**config.mk**
```make
export PLATFORM = asap7
export DESIGN_NAME = booth_mult_seq
export DESIGN_NICKNAME = d
export VERILOG_FILES = /design/src/rtl/mult_pkg.sv /design/src/rtl/booth_recode.sv /design/src/rtl/booth_mult_seq.sv
export SDC_FILE = /design/constraint.sdc
export NUM_CORES = 1
export LEC_CHECK = 0
export ABC_AREA = 1
export ABC_CLOCK_PERIOD_IN_PS = 760
export BUFFER_PORTS_ARGS = -buffer_cell BUFx2_ASAP7_75t_R
export CELL_PAD_IN_SITES_DETAIL_PLACEMENT = 1
export CELL_PAD_IN_SITES_GLOBAL_PLACEMENT = 2
export CORE_UTILIZATION = 43
export CORNER = TC
export CTS_CLUSTER_SIZE = 14
export DETAILED_ROUTE_END_ITERATION = 10
export GPL_TIMING_DRIVEN = 0
export MAX_ROUTING_LAYER = M5
export PLACE_DENSITY = 0.95
export SLEW_MARGIN = 40
export SYNTH_ARGS = -nofsm -noshare
export SYNTH_HDL_FRONTEND = slang
export SYNTH_HIERARCHICAL = 1
export SYNTH_MINIMUM_KEEP_SIZE = 0
export SYNTH_SLANG_ARGS = --single-unit
export TNS_END_PERCENT = 50
```
**constraint.sdc**
```tcl
# times in ps, capacitances in fF
create_clock -name clk -period 760 [get_ports clk]
set_input_delay 38 -clock clk [delete_from_list [all_inputs] [get_ports clk]]
set_output_delay 38 -clock clk [all_outputs]
set_load 1 [all_outputs]
```
**src/rtl/mult_pkg.sv**
```systemverilog
// Shared types and Booth operation codes for the sequential multiplier.
package mult_pkg;

    typedef enum logic [1:0] {
        IDLE = 2'b00,
        RUN  = 2'b01,
        DONE = 2'b10
    } state_t;

    localparam logic [1:0] OP_NONE = 2'b00;
    localparam logic [1:0] OP_ADD  = 2'b01;
    localparam logic [1:0] OP_SUB  = 2'b10;

endpackage

```
**src/rtl/booth_recode.sv**
```systemverilog
// Radix-2 Booth recoder: maps {Q[0], Q_-1} onto an add/subtract/none operation.
module booth_recode
    import mult_pkg::*;
(
    input  logic       q1,
    input  logic       q0,
    output logic [1:0] op
);

    always_comb begin
        op = OP_NONE;
        case ({q1, q0})
            2'b01:   op = OP_ADD;
            2'b10:   op = OP_SUB;
            default: op = OP_NONE;
        endcase
    end

endmodule

```
**src/rtl/booth_mult_seq.sv**
```systemverilog
// Iterative radix-2 Booth multiplier: one add/sub plus arithmetic shift per cycle,
// signed 2*WIDTH product delivered with a one-cycle done pulse.
module booth_mult_seq
    import mult_pkg::*;
#(
    parameter int WIDTH = 32,
    parameter int CNT_W = $clog2(WIDTH + 1)
) (
    input  logic                        clk,
    input  logic                        rst,
    input  logic                        start,
    input  logic signed [WIDTH-1:0]     multiplicand,
    input  logic signed [WIDTH-1:0]     multiplier,
    output logic                        busy,
    output logic                        done,
    output logic signed [2*WIDTH-1:0]   product
);

    state_t                   state;
    state_t                   state_nxt;
    logic signed [WIDTH:0]    a;
    logic signed [WIDTH:0]    m;
    logic [WIDTH-1:0]         q;
    logic                     q_m1;
    logic [CNT_W-1:0]         count;
    logic [1:0]               op;
    logic signed [WIDTH:0]    sum;
    logic signed [WIDTH:0]    a_sh;
    logic [WIDTH-1:0]         q_sh;
    logic                     last;

    booth_recode u_recode (
        .q1 (q[0]),
        .q0 (q_m1),
        .op (op)
    );

    // A is one bit wider than the operands, so A - M never overflows for M = -2^(WIDTH-1)
    always_comb begin
        sum = a;
        case (op)
            OP_ADD:  sum = a + m;
            OP_SUB:  sum = a - m;
            default: sum = a;
        endcase
        a_sh = {sum[WIDTH], sum[WIDTH:1]};
        q_sh = {sum[0], q[WIDTH-1:1]};
    end

    assign last = (count == CNT_W'(1));

    always_comb begin
        state_nxt = state;
        case (state)
            IDLE:    if (start) state_nxt = RUN;
            RUN:     if (last) state_nxt = DONE;
            DONE:    state_nxt = IDLE;
            default: state_nxt = IDLE;
        endcase
    end

    always_ff @(posedge clk or posedge rst) begin
        if (rst) begin
            state <= IDLE;
        end else begin
            state <= state_nxt;
        end
    end

    always_ff @(posedge clk or posedge rst) begin
        if (rst) begin
            a       <= '0;
            m       <= '0;
            q       <= '0;
            q_m1    <= 1'b0;
            count   <= '0;
            product <= '0;
        end else begin
            case (state)
                IDLE: begin
                    if (start) begin
                        a     <= '0;
                        m     <= {multiplicand[WIDTH-1], multiplicand};
                        q     <= multiplier;
                        q_m1  <= 1'b0;
                        count <= CNT_W'(WIDTH);
                    end
                end
                RUN: begin
                    a     <= a_sh;
                    q     <= q_sh;
                    q_m1  <= q[0];
                    count <= count - CNT_W'(1);
                    if (last) begin
                        product <= {a_sh[WIDTH-1:0], q_sh};
                    end
                end
                default: ;
            endcase
        end
    end

    assign busy = (state != IDLE);
    assign done = (state == DONE);

endmodule
```
==> metrics.md, run 1 <==
| Metric | Value |
|---|---|
| CP max-delay cell | DFFASRHQNx1 |
| Initial Utilization | 43.7% |
| Final nets | between 2,000 and 2,500 |
| Core Util, Final | a little over half |
| Grt ovf | 0 |
| Clk slew on worst S/H paths | 14 ps |
| Cell row count | 78 |
| NetSw | 0.00145 W |
| Number of global-route vias before repair | approximately 15,000 |
| Outcome | completed |
| RSZ-0062 raised after global routing | false |
| Die width | roughly 23 um |
| Setup Viol. Count Final | 0 |
| CTS tree | done |
| Sw Share | 50.7% |
| CP Depth | 20 |
| Commonest cells after routing, fill and taps aside | 323 x BUFx2, 269 x INVx1, 194 x NOR2x1, 175 x NAND2x1 |
| PwrDens | 12,100 mW/mm^2 |
| Root Driver | BUFx8 |
| Pre-CTS WS | around 160 ps |
| Drt wl/cell | 2.26 um |
| Synthesis-stage register bit count | roughly 170 |
| CP Buf/Inv Count | 5 |
| Max Root-Sink Buffers | 2 |
| Crit. End Element | flip-flop |
| WP data required | 816 ps |
| N_diodes | 0 |
| Cell Int Power | 0.00141 W |
| Clock power frac | 10.7% |
| CP Launch Type | flip-flop |
| I/O pins | 133 |
| Post-CTS setup repair buffer count | 0 |
| Minimum clock period | 608 ps |
| CP Max Fanout | 10 |
| Initial DRC Count | 205 |
| CTS sink count | 169 |
| Cells after Synth | ~1,600 |
| Worst Setup EP | a[23] |
| Post-synthesis cell type count | 35 |
| Final hold viol count | 0 |
| Global-route wire length before repair | 7780 um |
| Share of layout cells above drive strength 1 | 25.9% |
| Fin. max-slew vios | 0 |
| MaxCap Viol Count | 0 |
| Fin worst setup slack | 152 ps |
| Worst Reg-to-Reg Cells | 20 |
| Reg-to-Reg End | a[23] |
| Area of the mapped netlist | around 200 um^2 |
| Core area | 448 um^2 |
| CP top delay family | compound AO/OA/AOI/OAI gates |
| Syn_area_per_cell | 0.121 um^2 |
| Hold Path Class | input pin to flip-flop |
| DIE HEIGHT | 23.4 um |
| Setup TNS | 0 ps |
| Sequential area share after synthesis | 32.7% |
| R2r startpoint | q[0] |
| Seq pwr share | roughly 18% |
| Final HPWL DP | ~4000 um |
| Antenna Nets Post-Route | 0 |
| Synthesis Warnings | 33 |
| Skew-Pair Late Insertion Delay | ~90 ps |
| Maximum clock rate | 1.65 GHz |
| VDD IR max | 3.80 mV |
| Gpl congestion | between 0.6 and 0.7 |
| Vias/cell | 6.90 |
| Critical Path Start | q[0] |
| Vias post-DR | roughly 15,000 |
| WHS | 4.35 ps |
| Gr usage total | 14.9% |
| Max-slew headroom | between 60% and 70% |
| Pre-Repair DR Iteration Count | 3 |
| Worst EP arrival | 664 ps |
| Worst path cell trace | INVx1 -> INVx1 -> NOR2x1 -> INVx1 -> NOR2x1 -> BUFx3 -> NOR2x1 -> XOR2x2 -> FAx1 -> INVx1 -> OAI21x1 -> OAI21x1 -> AOI21x1 -> OAI21x1 -> NAND3x1 -> AOI21x1 -> NOR2x1 -> XOR2x1 -> OA21x2 -> OAI21x1 |
| Max incr delay on CP | 56 ps |
| Largest net degree at the start of global routing | 36 |
| CTS Buf Count | 17 |
| R2r setup slk | 152 ps |
| P_leak | 162 nW |
| Remaining DRCs | 0 |
| Buffers on Ports | 132 |
| Layout area overhead | 20.4% |
| Worst Tran Pin Value | between 100 and 150 ps |
| Die area | 545 um^2 |
| Combinational Power Share | between 70% and 80% |
| H-tree levels | 4 |
| Tcrit/Tclk final | 80.0% |
| Clock skew | 16.7 ps |
| Crit path kind | flip-flop to flip-flop |
| Commonest non-fill, non-tap cell in the layout | BUFx2 |
| Routed wire length | 5040 um |
-- synth_stat cells --
cell type    count  share of area, %
INVx1          270               6.0
NOR2x1         194               8.7
NAND2x1        175               7.8
AO21x1         169               7.5
DFFASRHQNx1    169                33
AOI21x1        139               8.3
OAI21x1        134               8.0
BUFx2           72               2.7
OA21x2          53               2.8
AND3x1          43               1.9
AND2x2          39               1.7
XOR2x2          36               2.9
NAND3x1         26               2.1
OAI22x1         19               1.4
NAND2x2         11              0.82
NOR3x1          11              0.90
NOR2x2           9              0.67
AO32x1           8              0.48
BUFx3            8              0.36
XNOR2x2          6              0.49
INVx2            4              0.12
MAJx2            4              0.27
OR3x1            4              0.18
BUFx6f           2              0.15
XOR2x1           2              0.18
AND5x1           1             0.060
AO22x1           1             0.067
AOI211x1         1             0.089
AOI221x1         1              0.10
BUFx16f          1              0.16
FAx1             1              0.10
INVx4            1             0.045
NOR3x2           1              0.15
OR2x2            1             0.045
TIEHIx1          1             0.022
-- kinds of logic (layout without fill, tap and decap cells) --
kind of cell | count (synthesis) | in the layout | share of synthesized area [%]
buf+inv | 358 | 645 | 9.54
fa+ha+maj | 5 | 5 | 0.372
simple gates | 515 | 515 | 25.1
flops | 169 | 169 | 32.7
other cells | 1 | 169 | 0.0223
compound gates | 525 | 525 | 28.7
xor+xnor | 44 | 44 | 3.61
-- stage by stage --
step                      cells  cell area (um^2)  power, W
final                      2228               236   0.00286
after floorplan            1785               203   0.00226
after global routing       2228               236   0.00297
after CTS                  2210               235   0.00286
after detailed placement   2078               219   0.00254
after global placement     2073               218   0.00250
-- worst min path at each step --
stage               startpoint    end  slack [ps]  cells after the start
5_1_grt         multiplier[29]  q[29]        0.03                      4
4_1_cts         multiplier[22]  q[22]           1                      4
2_1_floorplan  multiplicand[0]   m[0]          46                      1
3_5_place_dp               rst   m[1]          56                      2
6_report        multiplier[21]  q[21]           4                      4
3_3_place_gp   multiplicand[0]   m[0]          63                      2
-- flip-flops by register name, indices dropped and copies added (netlist names) --
signal,count
a,32
count,6
m,32
product,64
q,32
q_m1,1
state,2
-- layer usage --
layer  GRT usage, %  wire (um)  up-vias
M3             24.9       2660      659
M7                -          0        -
M1                -          -     5867
M5             2.49        130        0
M6                -          0        0
M2             25.7       1920     8715
M4             2.25        330      130
-- power groups by stage --
stage	Combinational (W)	Clock [W]	Sequential, W
after floorplan	0.00175	0	0.000504
after global placement	0.00199	0	0.000517
after detailed placement	0.00202	0	0.000517
after CTS	0.00204	0.000309	0.000512
after global routing	0.00213	0.000318	0.000517
final	0.00204	0.000307	0.000510
-- worst register-to-register path: cells and delay by family, from the launching register on --
| family | cells | stage delay (ps) |
|---|---|---|
| AO/OA/AOI/OAI | 7 | 172 |
| AND/OR/NAND/NOR | 5 | 134 |
| buffers and inverters | 5 | 128 |
| XOR/XNOR | 2 | 70 |
| flip-flops | 1 | 56 |
| adder cells (fa/ha/maj) | 1 | 19 |
-- cell type report --
type                            count  area [um^2]
Multi-Input combinational cell   1089          113
Clock buffer                       20         5.79
Inverter                          275         12.2
Buffer                             83         6.56
Tie cell                          169         7.39
Timing Repair Buffer              255         19.8
Clock inverter                     12         2.45
Fill cell                        3373          212
Tap cell                          156         4.55
Sequential cell                   169         64.1
-- what timing repair did --
item	4_1_cts	5_1_grt
resized for setup	0	0
endpoints found under the hold margin	93	18
hold buffers	100	18
Note: power is estimated with default switching activity, not from simulation.
==> inputs of run 2 (changes only) <==
--- a/config.mk
+++ b/config.mk
@@ -6,17 +6,17 @@
 export NUM_CORES = 1
 export LEC_CHECK = 0
 export ABC_AREA = 1
-export ABC_CLOCK_PERIOD_IN_PS = 760
+export ABC_CLOCK_PERIOD_IN_PS = 516
 export BUFFER_PORTS_ARGS = -buffer_cell BUFx2_ASAP7_75t_R
 export CELL_PAD_IN_SITES_DETAIL_PLACEMENT = 1
 export CELL_PAD_IN_SITES_GLOBAL_PLACEMENT = 2
-export CORE_UTILIZATION = 43
+export CORE_UTILIZATION = 36
 export CORNER = TC
 export CTS_CLUSTER_SIZE = 14
 export DETAILED_ROUTE_END_ITERATION = 10
 export GPL_TIMING_DRIVEN = 0
 export MAX_ROUTING_LAYER = M5
-export PLACE_DENSITY = 0.95
+export PLACE_DENSITY = 0.87
 export SLEW_MARGIN = 40
 export SYNTH_ARGS = -nofsm -noshare
 export SYNTH_HDL_FRONTEND = slang
==> constraint.sdc (replaced) <==
# times in ps, capacitances in fF
create_clock -name clk -period 516 [get_ports clk]
set_input_delay 25.8 -clock clk [delete_from_list [all_inputs] [get_ports clk]]
set_output_delay 25.8 -clock clk [all_outputs]
set_load 1 [all_outputs]
==> run 2 against run 1 <==
Utilization shrank 6.4 points; register-to-register slack lost 150 ps; total power grew 58%; sequential cell count unchanged; critical endpoint is now a[25]; clock skew shrank 0.18 ps; largest cell class unchanged; worst hold slack about the same; wire length up 5.5%.
==> metrics.md, run 2 (synthesized netlist as in run 1, its figures left out) <==
| Metric | Value |
|---|---|
| Outcome | completed |
| Share of layout cells above drive strength 1 | 31.9% |
| Reg-to-Reg End | a[25] |
| Clk slew on worst S/H paths | about 16 ps |
| R2r startpoint | m[0] |
| Hold Path Class | input pin to asynchronous set/reset pin |
| Skew-Pair Late Insertion Delay | 90 ps |
| Max Root-Sink Buffers | 2 |
| Final hold viol count | 0 |
| Routed wire length | 5320 um |
| Number of global-route vias before repair | ~15,000 |
| Commonest cells after routing, fill and taps aside | 365 x BUFx2, 262 x INVx1, 181 x NOR2x1 |
| Fin. max-slew vios | 0 |
| Pre-Repair DR Iteration Count | 4 |
| RSZ-0062 raised after global routing | true |
| PwrDens | 18,000 mW/mm^2 |
| CP Max Fanout | 6 |
| Antenna Nets Post-Route | 0 |
| Grt ovf | 0 |
| Final HPWL DP | 4120 um |
| R2r setup slk | 6 ps |
| Layout fillers | 3,785 |
| I/O pins | approximately 130 |
| CP Buf/Inv Count | 4 |
| Worst Tran Pin Value | 121 ps |
| Setup Viol. Count Final | 0 |
| MaxCap Viol Count | 0 |
| Max-slew headroom | ~62% |
| Die width | 25.3 um |
| Gpl congestion | ~0.66 |
| CP Launch Type | flip-flop |
| Vias/cell | 6.71 |
| Pre-CTS WS | -60.3 ps |
| CP top delay family | compound AO/OA/AOI/OAI gates |
| Global-route wire length before repair | slightly above 8000 um |
| Cell row count | 86 |
| Initial DRC Count | about 300 |
| CTS sink count | 169 |
| WP data required | 574 ps |
| Setup TNS | 0 ps |
| Crit. End Element | flip-flop |
| CTS tree | done |
| Maximum clock rate | between 1.5 and 2 GHz |
| Remaining DRCs | 0 |
| Final nets | about 2,300 |
| Gr usage total | a little over an eighth |
| Worst Reg-to-Reg Cells | 20 |
| Tcrit/Tclk final | 98.8% |
| Die area | around 640 um^2 |
| Commonest non-fill, non-tap cell in the layout | BUFx2 |
| Worst EP arrival | 567 ps |
| H-tree levels | 4 |
| Worst path cell trace | BUFx6f -> NAND2x2 -> NOR2x2 -> NAND2x2 -> BUFx3 -> NOR2x2 -> NAND2x1 -> OAI21x1 -> NAND2x1 -> AOI21x1 -> OAI21x1 -> BUFx3 -> OAI21x1 -> INVx1 -> OAI21x1 -> OAI21x1 -> NAND3x1 -> NAND2x1 -> AOI21x1 -> OAI21x1 |
| Layout area overhead | 27.5% |
| CTS Buf Count | 17 |
| N_diodes | 0 |
| VDD IR max | 4.95 mV |
| Initial Utilization | 36.3% |
| Largest net degree at the start of global routing | 36 |
| P_leak | 180 nW |
| Core area | approximately 540 um^2 |
| Clock skew | 16.5 ps |
| Drt wl/cell | approximately 2.2 um |
| Max FFs per register | 64 |
| Max incr delay on CP | approximately 61 ps |
| Fin worst setup slack | 6.29 ps |
| Vias post-DR | 15,900 |
| Total power | 0.00451 W |
| Root Driver | BUFx8 |
| CP max-delay cell | DFFASRHQNx1 |
| Most flop-heavy register | product |
| Buffers on Ports | 132 |
| Minimum clock period | roughly 510 ps |
| Crit path kind | flip-flop to flip-flop |
| DIE HEIGHT | 25.3 um |
| Cell mode on critical path | OAI21x1 |
==> run 2: cell count changes in the layout (fill, tap and decap cells not counted), moves of 3 or more <==
cell | before | now
NAND2x1 | 175 | 158
NAND2x2 | 11 | 28
NOR2x1 | 194 | 181
BUFx6f | 2 | 11
BUFx2 | 323 | 365
NOR2x2 | 9 | 22
INVx2 | 4 | 11
INVx1 | 269 | 262
BUFx3 | 8 | 83
CKINVDCx10 | 0 | 3
==> run 2: power breakdown <==
group	switching, W	internal, W
combinational	0.00192	0.00138
clock	0.000210	0.000245
sequential	0.000110	0.000640
==> run 2: timing repair <==
item / 4_1_cts / 5_1_grt
gates cloned: 0 / 0
gates resized for setup: 16 / 30
setup endpoints to repair: 46 / 36
hold buffers: 163 / 0
hold endpoints to repair: 153 / 0
setup buffers: 25 / 57
pin swaps: 18 / 71
==> run 2: worst max-delay path by stage <==
stage	from	to	slack, ps	cells past startpoint
floorplan	q_m1	a[23]	3	18
global placement	rst	product[12]	-146	2
detailed placement	q_m1	a[23]	-60	18
CTS	m[2]	a[22]	0.3	18
global route	m[0]	a[25]	-11	20
finish	m[0]	a[25]	6	20
==> run 2: layer usage <==
layer / up-vias / routed length [um] / track usage, %
M4: 126 / 308 / 1.94
M3: 632 / 2890 / 22.6
M2: 9020 / 2000 / 22.0
M5: 0 / 118 / 1.84
M1: 6122 / - / -
M7: - / 0 / -
M6: 0 / 0 / -
==> run 2: worst reg2reg max path: cells and delay by family, from the launching register on <==
kind                   cells  stage delay (ps)
AND/OR/NAND/NOR            8              162
buffers and inverters      4               90
AO/OA/AOI/OAI              8              164
flip-flops                 1               61
==> run 2: final cells by class <==
class	count	area, um^2	share of cell area [%]
clock buffers	17	5.31	2.12
multi-input cells	1089	115	46.1
tie cells	169	7.39	2.96
flip-flops and latches	169	64.1	25.6
inverters	275	12.3	4.91
well taps	172	5.02	2.01
clock inverters	15	3.31	1.32
repair buffers	382	30.6	12.3
plain buffers	83	6.77	2.71
==> run 2: through the flow <==
stage               utilization, %  area (um^2)  std cells  hold WS (ps)
floorplan                        -          203       1785          33.7
global placement              40.4          218       2089          50.5
detailed placement            40.7          220       2094          41.7
CTS                           45.0          243       2314          1.98
global route                  46.2          250       2371          2.53
finish                        46.2          250       2371          4.33
==> inputs of run 3 (changes only) <==
--- a/config.mk
+++ b/config.mk
@@ -17,6 +17,7 @@
 export GPL_TIMING_DRIVEN = 0
 export MAX_ROUTING_LAYER = M5
 export PLACE_DENSITY = 0.87
+export RECOVER_POWER = 50
 export SLEW_MARGIN = 40
 export SYNTH_ARGS = -nofsm -noshare
 export SYNTH_HDL_FRONTEND = slang
==> run 3 against run 2 <==
Register-to-register slack about the same; cell area down 0.51%; clock-buffer cell count unchanged; non-clock buffer count unchanged; utilization down 0.24 points; sequential share of layout area up 0.13 points; critical endpoint is now a[26]; die area unchanged.
==> metrics.md, run 3 (synthesized netlist as in run 1, its figures left out) <==
| Metric | Value |
|---|---|
| Maximum clock rate | 1.96 GHz |
| Crit. End Element | flip-flop |
| Minimum clock period | ~510 ps |
| Antenna Nets Post-Route | 0 |
| Layout area overhead | 26.9% |
| Largest net degree at the start of global routing | 36 |
| Critical Path Start | q_m1 |
| Initial Utilization | 36.3% |
| Tcrit/Tclk final | between 90 and 100% |
| Initial DRC Count | 256 |
| Buffers on Ports | 132 |
| Crit path kind | flip-flop to flip-flop |
| CP top delay family | simple AND/OR/NAND/NOR gates |
| Skew-Pair Late Insertion Delay | 89 ps |
| Vias post-DR | 15,900 |
| Most flop-heavy register | product |
| Share of layout cells above drive strength 1 | 31.9% |
| CTS tree | done |
| RSZ-0062 raised after global routing | true |
| CP Max Fanout | 5 |
| Outcome | completed |
| Grt ovf | 0 |
| R2r startpoint | q_m1 |
| Vias/cell | 6.70 |
| Worst EP arrival | between 500 and 600 ps |
| Commonest non-fill, non-tap cell in the layout | BUFx2 |
| Drt wl/cell | around 2.2 um |
| CP Depth | 22 |
| Layout fillers | 3,790 |
| Commonest cells after routing, fill and taps aside | 370 x BUFx2, 263 x INVx1, 181 x NOR2x1 |
| WHS | ~7.9 ps |
| Die width | 25.3 um |
| DIE HEIGHT | roughly 25 um |
| Pre-Repair DR Iteration Count | 4 |
| I/O pins | roughly 130 |
| CP max-delay cell | DFFASRHQNx1 |
| H-tree levels | 4 |
| N_diodes | 0 |
| R2r setup slk | approximately 5.3 ps |
| DRT M2 WL | 2000 um |
| Hold Path Class | input pin to flip-flop |
| MaxCap Viol Count | 0 |
| Sw Share | around 50% |
| Gr usage total | 13.1% |
| Gpl congestion | 0.663 |
| Number of global-route vias before repair | 15,400 |
| Setup Viol. Count Final | 0 |
| Final nets | roughly 2,300 |
| Multi-input combinational cell area | 115 um^2 |
| Worst Tran Pin Value | 175 ps |
| Worst path cell trace | INVx2 -> BUFx6f -> NOR2x2 -> BUFx6f -> NAND2x2 -> BUFx6f -> NAND2x1 -> NAND2x1 -> AND3x2 -> INVx1 -> OAI21x1 -> NOR2x1 -> OAI21x1 -> NOR2x1 -> OAI21x1 -> AOI21x1 -> BUFx3 -> OAI21x1 -> NAND3x1 -> NAND2x1 -> AOI21x1 -> OAI21x1 |
| PwrDens | 18,100 mW/mm^2 |
| Worst Setup EP | a[26] |
| CP Launch Type | flip-flop |
| VDD IR max | 4.97 mV |
| Combinational Power Share | 73.2% |
| Worst Reg-to-Reg Cells | 22 |
| Seq pwr share | 16.7% |
| Fin worst setup slack | 5.31 ps |
| Max FFs per register | 64 |
| Clock power frac | a little over 10% |
| Clk slew on worst S/H paths | 16 ps |
| Final hold viol count | 0 |
| Max incr delay on CP | 60 ps |
| Fin. max-slew vios | 0 |
| Max-slew headroom | 45.3% |
| Clock skew | roughly 16 ps |
| Pre-CTS WS | -60.3 ps |
| Core area | 540 um^2 |
| Setup TNS | 0 ps |
| Max Root-Sink Buffers | 2 |
| Register area | 64.1 um^2 |
| WL M4 | 308 um |
| Reg-to-Reg End | a[26] |
| Final HPWL DP | slightly above 4000 um |
| P_leak | about 180 nW |
| Root Driver | BUFx8 |
| Cell row count | 86 |
| CTS Buf Count | 17 |
| Cell Int Power | 0.00227 W |
| Remaining DRCs | 0 |
| CP Buf/Inv Count | 6 |
| NetSw | 0.00224 W |
| CTS sink count | 169 |
| Global-route wire length before repair | 8140 um |
| Die area | about 640 um^2 |
| Cell mode on critical path | OAI21x1 |
| WP data required | 577 ps |
| Routed wire length | 5320 um |
| M3 routed WL | just under 3000 um |
## run 3: stage by stage
step / power, W / cells / utilization [%] / area (um^2)
after floorplan: 0.00332 / 1785 / - / 203
after global placement: 0.00370 / 2089 / 40.4 / 218
after detailed placement: 0.00374 / 2094 / 40.7 / 220
after CTS: 0.00435 / 2314 / 45.0 / 243
after global routing: 0.00469 / 2371 / 46.0 / 249
final: 0.00451 / 2371 / 46.0 / 249
## run 3: power by group through the flow
stage	clock [W]	sequential (W)	combinational [W]
global route	0.000475	0.000761	0.00345
finish	0.000456	0.000751	0.00330
floorplan	0	0.000742	0.00258
CTS	0.000460	0.000752	0.00313
detailed placement	0	0.000761	0.00298
global placement	0	0.000762	0.00294
## run 3: layout make-up
cell class              count  share of cell area, %
clock buffers              17                   2.13
well taps                 172                   2.02
flip-flops and latches    169                   25.8
tie cells                 169                   2.97
multi-input cells        1089                   46.3
inverters                 275                   4.92
clock inverters            15                   1.33
plain buffers              83                   2.72
repair buffers            382                   11.8
## run 3: worst min-delay path by stage
stage / to / slack [ps] / cells after the start / startpoint
final: q[26] / 8 / 5 / multiplier[26]
after global routing: q[26] / 4 / 5 / multiplier[26]
after CTS: m[5] / 2 / 5 / rst
after detailed placement: m[4] / 42 / 2 / rst
after global placement: m[4] / 50 / 2 / multiplicand[4]
after floorplan: m[0] / 34 / 1 / multiplicand[0]
## run 3: what timing repair did
action,4_1_cts,5_1_grt
gates resized for setup,16,30
endpoints found under the hold margin,153,0
setup endpoints to repair,46,36
pin swaps,18,71
setup buffers,25,57
hold buffers,163,0
## run 3: per-layer routing
layer,GRT usage (%),part of all wire (%)
M4,1.94,5.8
M3,22.6,54
M7,-,0
M2,22.0,37
M5,1.84,2.2
M6,-,0
## run 3: worst reg2reg max path: stages (launching register included)
cell	delay (ps)
DFFASRHQNx1	60
INVx2	17
BUFx6f	19
NOR2x2	12
BUFx6f	20
NAND2x2	17
BUFx6f	27
NAND2x1	19
NAND2x1	25
AND3x2	39
INVx1	13
OAI21x1	10
NOR2x1	19
OAI21x1	25
NOR2x1	24
OAI21x1	24
AOI21x1	25
BUFx3	27
OAI21x1	14
NAND3x1	13
NAND2x1	14
AOI21x1	15
OAI21x1	15
